===== config.mk =====
export PLATFORM = asap7
export DESIGN_NAME = usb_rx
export DESIGN_NICKNAME = d
export VERILOG_FILES = /design/src/rtl/types.sv /design/src/rtl/usb_dpll.sv /design/src/rtl/usb_rx.sv
export SDC_FILE = /design/constraint.sdc
export NUM_CORES = 1
export LEC_CHECK = 0
export BUFFER_PORTS_ARGS = -buffer_cell BUFx2_ASAP7_75t_R
export CAP_MARGIN = 5
export CORE_MARGIN = 1.5
export CORE_UTILIZATION = 25
export CORNER = BC
export CTS_BUF_LIST = BUFx4_ASAP7_75t_R
export DETAILED_ROUTE_END_ITERATION = 12
export SLEW_MARGIN = 10
export SYNTH_ARGS = -nofsm -noshare
export SYNTH_HDL_FRONTEND = slang
export SYNTH_HIERARCHICAL = 1
export SYNTH_MINIMUM_KEEP_SIZE = 0
export SYNTH_SLANG_ARGS = --single-unit

===== constraint.sdc =====
# times in ps, capacitances in fF
create_clock -name clk -period 375 [get_ports clk]
set_clock_uncertainty 5 [all_clocks]
set_input_delay 93.75 -clock clk [delete_from_list [all_inputs] [get_ports clk]]
set_output_delay 93.75 -clock clk [all_outputs]
set_load 2 [all_outputs]

===== src/rtl/types.sv =====
// Line-state types shared by the USB low-speed transmit and receive paths.
// RX_OVERSAMPLE fixes the receive oversampling ratio.
package types;

   typedef struct packed {
      logic dp;
      logic dm;
   } d_port_t;

   // Low speed: J is D- high, K is D+ high
   localparam d_port_t D_SE0 = 2'b00;
   localparam d_port_t D_J   = 2'b01;
   localparam d_port_t D_K   = 2'b10;
   localparam d_port_t D_SE1 = 2'b11;

   localparam int RX_OVERSAMPLE = 4;

   typedef enum logic [1:0] {
      LS_SE0,
      LS_J,
      LS_K,
      LS_SE1
   } line_t;

endpackage


===== src/rtl/usb_dpll.sv =====
// Bit clock recovery and line decode for the USB receiver.
// Define USB_RX_SYNC_EN to add a 2-flop synchronizer on D+/D-.
module usb_dpll
   import types::*;
(
   input  logic    clk_i,
   input  logic    reset_i,
   input  d_port_t d_i,
   output logic    strobe_o,
   output line_t   line_o
);

   localparam logic [1:0] PH_MID = 2'(RX_OVERSAMPLE / 2);

   d_port_t    s;
   d_port_t    s_q;
   logic [1:0] phase_q;
   logic [1:0] phase_d;

`ifdef USB_RX_SYNC_EN
   d_port_t m1_q;
   d_port_t m2_q;

   always_ff @(posedge clk_i) begin
      if (reset_i) begin
         m1_q <= D_J;
         m2_q <= D_J;
      end else begin
         m1_q <= d_i;
         m2_q <= m1_q;
      end
   end

   assign s = m2_q;
`else
   assign s = d_i;
`endif

   // Any edge re-centres the phase; strobe lands mid-bit
   always_comb begin
      phase_d = phase_q + 2'd1;
      if (s != s_q) phase_d = 2'd0;
   end

   always_ff @(posedge clk_i) begin
      if (reset_i) begin
         s_q     <= D_J;
         phase_q <= 2'd0;
      end else begin
         s_q     <= s;
         phase_q <= phase_d;
      end
   end

   assign strobe_o = (phase_q == PH_MID);

   always_comb begin
      line_o = LS_J;
      case (s_q)
         D_SE0:   line_o = LS_SE0;
         D_K:     line_o = LS_K;
         D_SE1:   line_o = LS_SE1;
         default: line_o = LS_J;
      endcase
   end

endmodule


===== src/rtl/usb_rx.sv =====
// Low-speed USB receiver: SYNC detect, NRZI decode, unstuffing, bytes to SIE.
// USB_RX_SYNC_EN (in usb_dpll) selects a synchronized input path.
module usb_rx
   import types::*;
(
   input  logic       clk,
   input  logic       reset,
   input  d_port_t    d_i,
   output logic [7:0] data,
   output logic       valid,
   output logic       active,
   output logic       eop,
   output logic       error
);

   localparam logic [2:0] ST_RESET = 3'd0;
   localparam logic [2:0] ST_WAIT  = 3'd1;
   localparam logic [2:0] ST_SYNC  = 3'd2;
   localparam logic [2:0] ST_DATA  = 3'd3;
   localparam logic [2:0] ST_EOP   = 3'd4;
   localparam logic [2:0] ST_ABORT = 3'd5;

   logic  strobe;
   line_t line;

   logic [2:0] state_q, state_d;
   line_t      prev_q, prev_d;
   logic [1:0] zcnt_q, zcnt_d;
   logic [2:0] bcnt_q, bcnt_d;
   logic [2:0] ones_q, ones_d;
   logic [6:0] sr_q, sr_d;
   logic [7:0] data_q, data_d;
   logic       valid_q, valid_d;
   logic       eop_q, eop_d;
   logic       err_q, err_d;
   logic       se0_q, se0_d;
   logic       nrzi;

   usb_dpll u_dpll (
      .clk_i    (clk),
      .reset_i  (reset),
      .d_i      (d_i),
      .strobe_o (strobe),
      .line_o   (line)
   );

   assign nrzi = (line == prev_q);

   always_comb begin
      state_d = state_q;
      prev_d  = prev_q;
      zcnt_d  = zcnt_q;
      bcnt_d  = bcnt_q;
      ones_d  = ones_q;
      sr_d    = sr_q;
      data_d  = data_q;
      valid_d = 1'b0;
      eop_d   = 1'b0;
      err_d   = 1'b0;
      se0_d   = se0_q;
      if (state_q == ST_RESET) begin
         state_d = ST_WAIT;
         prev_d  = LS_J;
      end else if (strobe) begin
         case (state_q)
            ST_WAIT: begin
               prev_d = LS_J;
               zcnt_d = 2'd0;
               if (line == LS_K) begin
                  state_d = ST_SYNC;
                  prev_d  = LS_K;
                  zcnt_d  = 2'd1;
               end
            end
            ST_SYNC: begin
               if (line == LS_SE0 || line == LS_SE1) begin
                  state_d = ST_WAIT;
               end else begin
                  prev_d = line;
                  if (!nrzi) begin
                     if (zcnt_q != 2'd3) zcnt_d = zcnt_q + 2'd1;
                  end else if (zcnt_q == 2'd3) begin
                     state_d = ST_DATA;
                     bcnt_d  = 3'd0;
                     ones_d  = 3'd0;
                  end else begin
                     state_d = ST_WAIT;
                  end
               end
            end
            ST_DATA: begin
               if (line == LS_SE0) begin
                  state_d = ST_EOP;
               end else if (line == LS_SE1) begin
                  state_d = ST_ABORT;
                  err_d   = 1'b1;
                  se0_d   = 1'b0;
               end else begin
                  prev_d = line;
                  // After six 1s the next bit is a stuffed 0
                  if (ones_q == 3'd6) begin
                     ones_d = 3'd0;
                     if (nrzi) begin
                        state_d = ST_ABORT;
                        err_d   = 1'b1;
                        se0_d   = 1'b0;
                     end
                  end else begin
                     sr_d   = {nrzi, sr_q[6:1]};
                     bcnt_d = bcnt_q + 3'd1;
                     ones_d = nrzi ? ones_q + 3'd1 : 3'd0;
                     if (bcnt_q == 3'd7) begin
                        data_d  = {nrzi, sr_q};
                        valid_d = 1'b1;
                     end
                  end
               end
            end
            ST_EOP: begin
               if (line == LS_J) begin
                  state_d = ST_WAIT;
                  eop_d   = 1'b1;
                  err_d   = (bcnt_q != 3'd0);
               end else if (line != LS_SE0) begin
                  state_d = ST_ABORT;
                  err_d   = 1'b1;
                  se0_d   = 1'b0;
               end
            end
            ST_ABORT: begin
               if (line == LS_SE0) se0_d = 1'b1;
               else if (line == LS_J && se0_q) state_d = ST_WAIT;
               else se0_d = 1'b0;
            end
            default: state_d = ST_RESET;
         endcase
      end
   end

   always_ff @(posedge clk) begin
      if (reset) begin
         state_q <= ST_RESET;
         prev_q  <= LS_J;
         zcnt_q  <= 2'd0;
         bcnt_q  <= 3'd0;
         ones_q  <= 3'd0;
         sr_q    <= 7'd0;
         data_q  <= 8'h00;
         valid_q <= 1'b0;
         eop_q   <= 1'b0;
         err_q   <= 1'b0;
         se0_q   <= 1'b0;
      end else begin
         state_q <= state_d;
         prev_q  <= prev_d;
         zcnt_q  <= zcnt_d;
         bcnt_q  <= bcnt_d;
         ones_q  <= ones_d;
         sr_q    <= sr_d;
         data_q  <= data_d;
         valid_q <= valid_d;
         eop_q   <= eop_d;
         err_q   <= err_d;
         se0_q   <= se0_d;
      end
   end

   assign data   = data_q;
   assign valid  = valid_q;
   assign eop    = eop_q;
   assign error  = err_q;
   assign active = (state_q == ST_DATA) || (state_q == ST_EOP);

endmodule

* After elaboration in Yosys (flattened, before gate mapping)
Index checks and enable logic that the tools add are counted.
** Storage, ports and cells
- Flip-flop bits (word level) :: 36
- Output and inout port bits :: 12
- Word-level logic and storage cells :: 153
- Bits of input ports :: 4
** Cells by class
- Bitwise operators :: 7
- Eq/ne operators :: 44
- $add $sub $neg :: 4
- Multiplexer cells :: 56
- Reductions and logical operators :: 27
** Operators with widths (count)
- $mux 3 :: 21
- $ne 2x2->1 const B :: 14
- $ne 3x3->1 const B :: 8
- $reduce_and 8->1 :: 3
- $mux 1 :: 19
- $reduce_and 9->1 :: 2
- $mux 2 :: 8
- $ne 4x4->1 const B :: 4
- $pmux 3 s5 :: 1
- $eq 2x2->1 const B :: 6
- $eq 3x3->1 const B :: 4
- $pmux 2 s3 :: 2
- $pmux 3 s2 :: 2
- $reduce_and 6->1 :: 2
- $ne 5x5->1 const B :: 2
- $reduce_bool 3->1 :: 3
- $reduce_bool 2->1 :: 4
- $not 1->1 :: 7
- $reduce_and 7->1 :: 1
- $reduce_or 7->1 :: 1
- $add 3x1->3 const B :: 2
- $eq 3x2->1 const B :: 2
- $reduce_and 5->1 :: 1
- $add 2x1->2 const B :: 2
- other kinds (14) :: 17

* Logic depth before layout (Yosys ltp)
Gate-level depths: netlist of run 1.
- Word-level depth :: 10
- Gate-level depth with buffers :: 8
- Mapped depth without buffers :: 7

* Hierarchy
Netlist of run 1, hierarchy kept.
** By module, submodules not included
- usb_rx :: area each 27.469 sq um, cells each 223, instances 1
- usb_dpll :: area each 2.347 sq um, cells each 16, instances 1

* Worst setup path before layout of run 1
No wires, ideal clock.
- Path type :: flip-flop to output port
- From :: register state_q[0]
- To :: output port active
- Path slack :: 157.6 ps
- Stages on the path, launching flop included :: 6
- Arrival time :: 118.6 ps
- Required time :: 276.2 ps
- Path through :: DFFHQNx1 -> BUFx12f -> INVx8 -> AND3x2 -> BUFx6f -> OR2x2
** Between the ends
- Word-level cells in the longest chain between the ends :: 2
- Elaborated cells between the ends (all ways) :: 3
- Those cells by class :: eq/ne (2); reduce/logical (1)
** Ends and longest elaborated chain
- start, declared :: line usb_rx.sv:26 : logic [2:0] state_q, state_d;
- start signal, assigned :: line usb_rx.sv:154 : state_q <= state_d;
- $eq 3x2->1 / $eq 3x3->1 (equally long branches) :: line usb_rx.sv:172 : assign active = (state_q == ST_DATA) || (state_q == ST_EOP);
- $logic_or 1x1->1 * :: line usb_rx.sv:172
- end, declared :: line usb_rx.sv:11 : output logic active,
Mark *: on every way between the ends. The rest lies on a longest branch, timed or not.

* Worst setup path after layout of run 1
- From :: register state_q[1]
- To :: output port active
Same word-level chain as after synthesis.

==> results of run 1 <==
[synth_stat cells (5+ instances only)]
library cell,count
OA211x2,20
AND3x1,9
DFFHQNx1,36
OAI21x1,5
BUFx2,7
AND4x1,5
AND2x2,13
AO32x1,5
XOR2x2,5
OR3x1,8
AO21x1,10
NOR2x1,9
OA21x2,13
INVx1,32
NAND2x1,20
[sequential cells by signal (all words and copies together), names as in the netlist]
signal          flops
bcnt_q              3
data                8
eop                 1
error               1
ones_q              3
prev_q              2
se0_q               1
sr_q                7
state_q             3
u_dpll/phase_q      2
u_dpll/s_q          2
valid               1
zcnt_q              2
[critical path: cells and delay by family, from the launching register on]
kind | cells | cell delay, ps
buffers and inverters | 2 | 45
AND/OR/NAND/NOR | 2 | 58
flip-flops | 1 | 67
[placed cells by master, fill, tap and decap left out, types with 6 or more instances in the layout]
master	netlist	routed
NOR2x1	9	9
OA21x2	13	13
AO21x1	10	10
OR3x1	8	8
OA211x2	20	20
DFFHQNx1	36	36
AND2x2	13	13
BUFx4	0	6
BUFx2	7	15
INVx1	32	32
NAND2x1	20	20
AND3x1	9	9
[cells by family (layout without fill, tap and decap cells)]
group           Yosys count  after routing  share of synthesized area
flops                    36             36                     0.3521
simple gates             84             84                     0.2680
compound gates           65             65                     0.2430
xor+xnor                  6              6                    0.03276
buf+inv                  48             58                     0.1042
[power breakdown]
| part | internal, uW | leakage, uW | switching [uW] |
|---|---|---|---|
| sequential | 148 | 0.00586 | 9.84 |
| clock | 40.8 | 0.000554 | 51.5 |
| combinational | 27.3 | 0.0145 | 30.8 |
[per-stage QoR]
stage | hold slack, ps | util | instances | worst slack, ps | area (um^2)
detailed placement | 38.21 | 0.2699 | 321 | 110.2 | 31.80
global route | 40.47 | 0.2764 | 329 | 54.49 | 32.56
floorplan | 35.80 | - | 239 | 157.6 | 29.82
global placement | 37.01 | 0.2699 | 321 | 112.3 | 31.80
finish | 38.07 | 0.2764 | 329 | 62.43 | 32.56
CTS | 38.41 | 0.2764 | 329 | 63.59 | 32.56
[layer usage]
metal,track usage,vias to the layer above
M3,0.05981,100
M4,0.01382,17
M2,0.08498,1130
M7,0,-
M1,-,850
M6,0,0
M5,0.008975,0
[layout make-up]
class | instances | area (um^2)
clock buffers | 6 | 0.6124
fillers | 511 | 85.25
repair buffers | 15 | 1.094
clock inverters | 2 | 0.1458
multi-input cells | 155 | 16.21
inverters | 35 | 1.662
flip-flops and latches | 36 | 10.50
well taps | 80 | 2.333
[worst max-delay path by stage]
stage | start | end | slack (ps) | cells after the start
after global routing | state_q[1] | active | 54 | 4
after detailed placement | state_q[1] | active | 110 | 4
final | state_q[1] | active | 62 | 4
after global placement | state_q[1] | active | 112 | 4
after CTS | state_q[1] | active | 64 | 4
after floorplan | state_q[0] | active | 158 | 5
==> metrics, run 1 <==
status completed; Critical Path RT 276 ps; final wirelength 525 um; ant diodes 0; Pleak 0.02092 uW; Final ANT Viol Nets 0; Hold Crit Endpoint u_dpll/phase_q[0]; Core Area 117.8 um^2; Worst-path clk slew 17 ps; Remaining DRCs 0; crit path DAT 214 ps; post-synthesis cell count 239; top post-synthesis cells by area DFFHQNx1, OA211x2, NAND2x1, INVx1, OA21x2; CP peak stage delay 67 ps; Critical Path Sink Type primary output; GRT Total Usage 0.03416; Clock Tree Buf Depth 2; Startpoint Class flip-flop; synthesis-stage register bit count 36; drt first pass iters 2; CTS resizes 0; hold-fix buffers at CTS 0; Tot Pwr 308.8 uW; Max Cap Viol 0; die area 193.8 um^2; crit-path max FO 14; Highest Signal Layer M5; count of different cell masters after synthesis 37; worst r2r dst state_q[1]; final setup violation count 0; Synth top area share 0.3521; ys async rst share 0; M3 WL 228 um; hold wc startpoint u_dpll/phase_q[0]; Die Span X 13.92 um; CTS Buf Count 5; number of global-route vias before repair 1960; M4 WL 48 um; Post-DP HPWL 378.2 um; Tmin final 312.6 ps; largest net degree at the start of global routing 26; Seq/Total Area, Yosys 0.3521; Slew Limit Fails 0; depth of the CTS H-tree 2; Slowest cell on crit path DFFHQNx1; Rows 40; initial DRC count 73; average cell area after synthesis 0.1248 um^2; Worst-Margin Slew 114.2 ps; RR Startpoint u_dpll/s_q[0]; Die Y 13.92 um; Mapped Area 29.82 um^2; Yosys Warn Count 33; crit path kind reg -> out; total nets after synthesis 243; worst hold path depth 1; R2R Setup Slk 121 ps; RSZ-0062 raised after global routing false; share of layout cells above drive strength 1 0.3614; Port-buffer cells 15; Hold WC Path Type reg -> reg; Area Growth Syn to Fin 9.193%; Starting Density 0.2531; setup bufs post-CTS 0; wire length on M2 236 um; Reg2Reg Depth 7; clock latency on the worst-skew pair 42 ps; worst-path cell chain INVx1 -> AND3x2 -> OR2x2 -> BUFx2; Total Neg Setup Slack 0 ps; top_reg_cell synth DFFHQNx1; Fmax 3199 MHz; Synth area leader DFFHQNx1; Routability Congestion 0.5395; global-route wire length before repair 891 um; vias 2097; routed length per placed instance 1.596 um; global route overflow 0; CTS tree built; clock sink total 36; Top-Level Pins 16; Pwr Density 9484 nW/um^2; final hold vios 0; vias per cell 6.374; nets 252; clock root cell BUFx4; Worst slew margin 0.6431; Period Utilization, post-route 0.8335; Peak VDD IR 0.002668 V
Power figures use the tool's default switching activity.
==> run 2: changes to the inputs <==
==> constraint.sdc (replaced) <==
# times in ps, capacitances in fF
create_clock -name clk -period 328 [get_ports clk]
set_clock_uncertainty 5 [all_clocks]
set_input_delay 82 -clock clk [delete_from_list [all_inputs] [get_ports clk]]
set_output_delay 82 -clock clk [all_outputs]
set_load 2 [all_outputs]
==> metrics, run 2 (synthesis gave the netlist of run 1 again) <==
clock sink total 36 (unchanged); M3 WL 244 um (was 228 um); Area Growth Syn to Fin 9.487% (was 9.193%); Core Area 117.8 um^2 (unchanged); die area 193.8 um^2 (unchanged); most frequent cells in the layout DFFHQNx1, INVx1, NAND2x1, OA211x2, BUFx2 (unchanged); crit path DAT 205 ps (was 214 ps); setup bufs post-CTS 0 (unchanged); R2R Setup Slk 78 ps (was 121 ps); Final ANT Viol Nets 0 (unchanged); number of global-route vias before repair 1819 (was 1960); Port-buffer cells 15 (unchanged); Critical Path Sink active (unchanged); Peak VDD IR 0.003341 V (was 0.002668 V); crit path kind reg -> out (unchanged); CTS tree built (unchanged); routed length per placed instance 1.627 um (was 1.596 um); clock latency on the worst-skew pair 42 ps (about the same); Startpoint Class flip-flop (unchanged); Pleak 0.02107 uW (was 0.02092 uW); clock root cell BUFx4 (unchanged); share of layout cells above drive strength 1 0.3640 (was 0.3614); RSZ-0062 raised after global routing false (unchanged); worst-path cell chain INVx8 -> AND3x2 -> OR2x2 -> BUFx2 (was INVx1 -> AND3x2 -> OR2x2 -> BUFx2); Fmax 3424 MHz; worst slack at placement 75.97 ps (was 110.2 ps); Worst Setup SP state_q[0] (was state_q[1]); CP peak stage delay 72 ps (was 67 ps); Worst-Margin Slew 110.9 ps (was 114.2 ps); largest net degree at the start of global routing 26 (unchanged); GRT Total Usage 0.03446 (was 0.03416); Remaining DRCs 0 (unchanged); Hold WC Path Type reg -> reg (unchanged); CTS Buf Count 5 (unchanged); Clock Tree Buf Depth 2 (unchanged); Rows 40 (unchanged); commonest non-fill, non-tap cell in the layout DFFHQNx1 (unchanged); wire length on M2 237 um (was 236 um); drt first pass iters 4 (was 2); Period Utilization, post-route 0.8903; Critical Path Sink Type primary output (unchanged); CTS resizes 0 (unchanged); Highest Signal Layer M5 (unchanged); final setup violation count 0 (unchanged); worst r2r dst data[7] (was state_q[1]); Max Cap Viol 0 (unchanged); final core occ 0.2771 (was 0.2764); Critical Path RT 241 ps (was 276 ps); max reg flops 8 (unchanged); final hold vios 0 (unchanged); Die Span X 13.92 um (unchanged); Die Y 13.92 um (unchanged); final wirelength 537 um (was 525 um); Total Neg Setup Slack 0 ps (unchanged); global route overflow 0 (unchanged); setup ws final 35.97 ps (was 62.43 ps); vias per cell 6.230 (was 6.374); Tmin final 292.0 ps; vias 2056 (was 2097); initial DRC count 48 (was 73); Top-Level Pins 16 (unchanged); RR Startpoint u_dpll/s_q[1] (was u_dpll/s_q[0]); Worst-path clk slew 17 ps (about the same); Starting Density 0.2531 (unchanged); M4 WL 48 um (unchanged); Cell Count Post-Placement 322 (was 321); Post-DP HPWL 387.8 um (was 378.2 um); Pwr Density 10850 nW/um^2 (was 9484 nW/um^2); nets 253 (was 252); Slew Limit Fails 0 (unchanged); final non-filler cell total 330 (was 329); Reg2Reg Depth 7 (unchanged); status completed (unchanged); global-route wire length before repair 884 um (was 891 um); hold-fix buffers at CTS 0 (unchanged); Slowest cell on crit path DFFHQNx1 (unchanged); ant diodes 0 (unchanged); crit-path max FO 10 (was 14); depth of the CTS H-tree 2 (unchanged); Routability Congestion 0.5383 (was 0.5395); Worst slew margin 0.6533 (was 0.6431)
[run 2: cell type report]
type	count	area, um^2
fill	516	85.16
multi-input combinational	155	16.21
sequential	36	10.50
tap	80	2.333
inverter	35	1.662
timing repair buffer	16	1.181
clock buffer	6	0.6124
clock inverter	2	0.1458
[run 2: worst max-delay path: cells and delay by family, from the launching register on]
| family | cells | cell delay (ps) |
|---|---|---|
| flops | 1 | 72 |
| buf+inv | 2 | 32 |
| simple gates | 2 | 56 |
[run 2: through the flow]
step / hold WS [ps] / cell area (um^2) / power (uW)
final: 37.58 / 32.64 / 354.3
after global routing: 39.05 / 32.64 / 362.8
after CTS: 38.08 / 32.64 / 354.9
after detailed placement: 37.99 / 31.89 / 253.9
after global placement: 36.73 / 31.89 / 254.8
after floorplan: 35.80 / 29.82 / 256.8
[run 2: power breakdown]
group / internal (uW) / total (uW) / switching (uW)
clock: 46.6 / 106 / 59.2
combinational: 31.3 / 67.3 / 36.0
sequential: 170 / 181 / 11.3
[run 2: layer usage]
layer  global-route usage  vias to the layer above
M1                      -                      852
M2                0.08492                     1087
M3                0.06043                      108
M4                0.01504                        9
M5               0.008766                        0
M6                      0                        0
M7                      0                        -
[run 2: worst min-delay path by stage]
| stage | from | end | cells after the start |
|---|---|---|---|
| final | u_dpll/phase_q[0] | u_dpll/phase_q[0] | 1 |
| after global routing | u_dpll/phase_q[0] | u_dpll/phase_q[0] | 1 |
| after detailed placement | u_dpll/phase_q[0] | u_dpll/phase_q[0] | 1 |
| after CTS | u_dpll/phase_q[0] | u_dpll/phase_q[0] | 1 |
| after global placement | u_dpll/phase_q[0] | u_dpll/phase_q[0] | 1 |
| after floorplan | u_dpll/phase_q[0] | u_dpll/phase_q[0] | 1 |
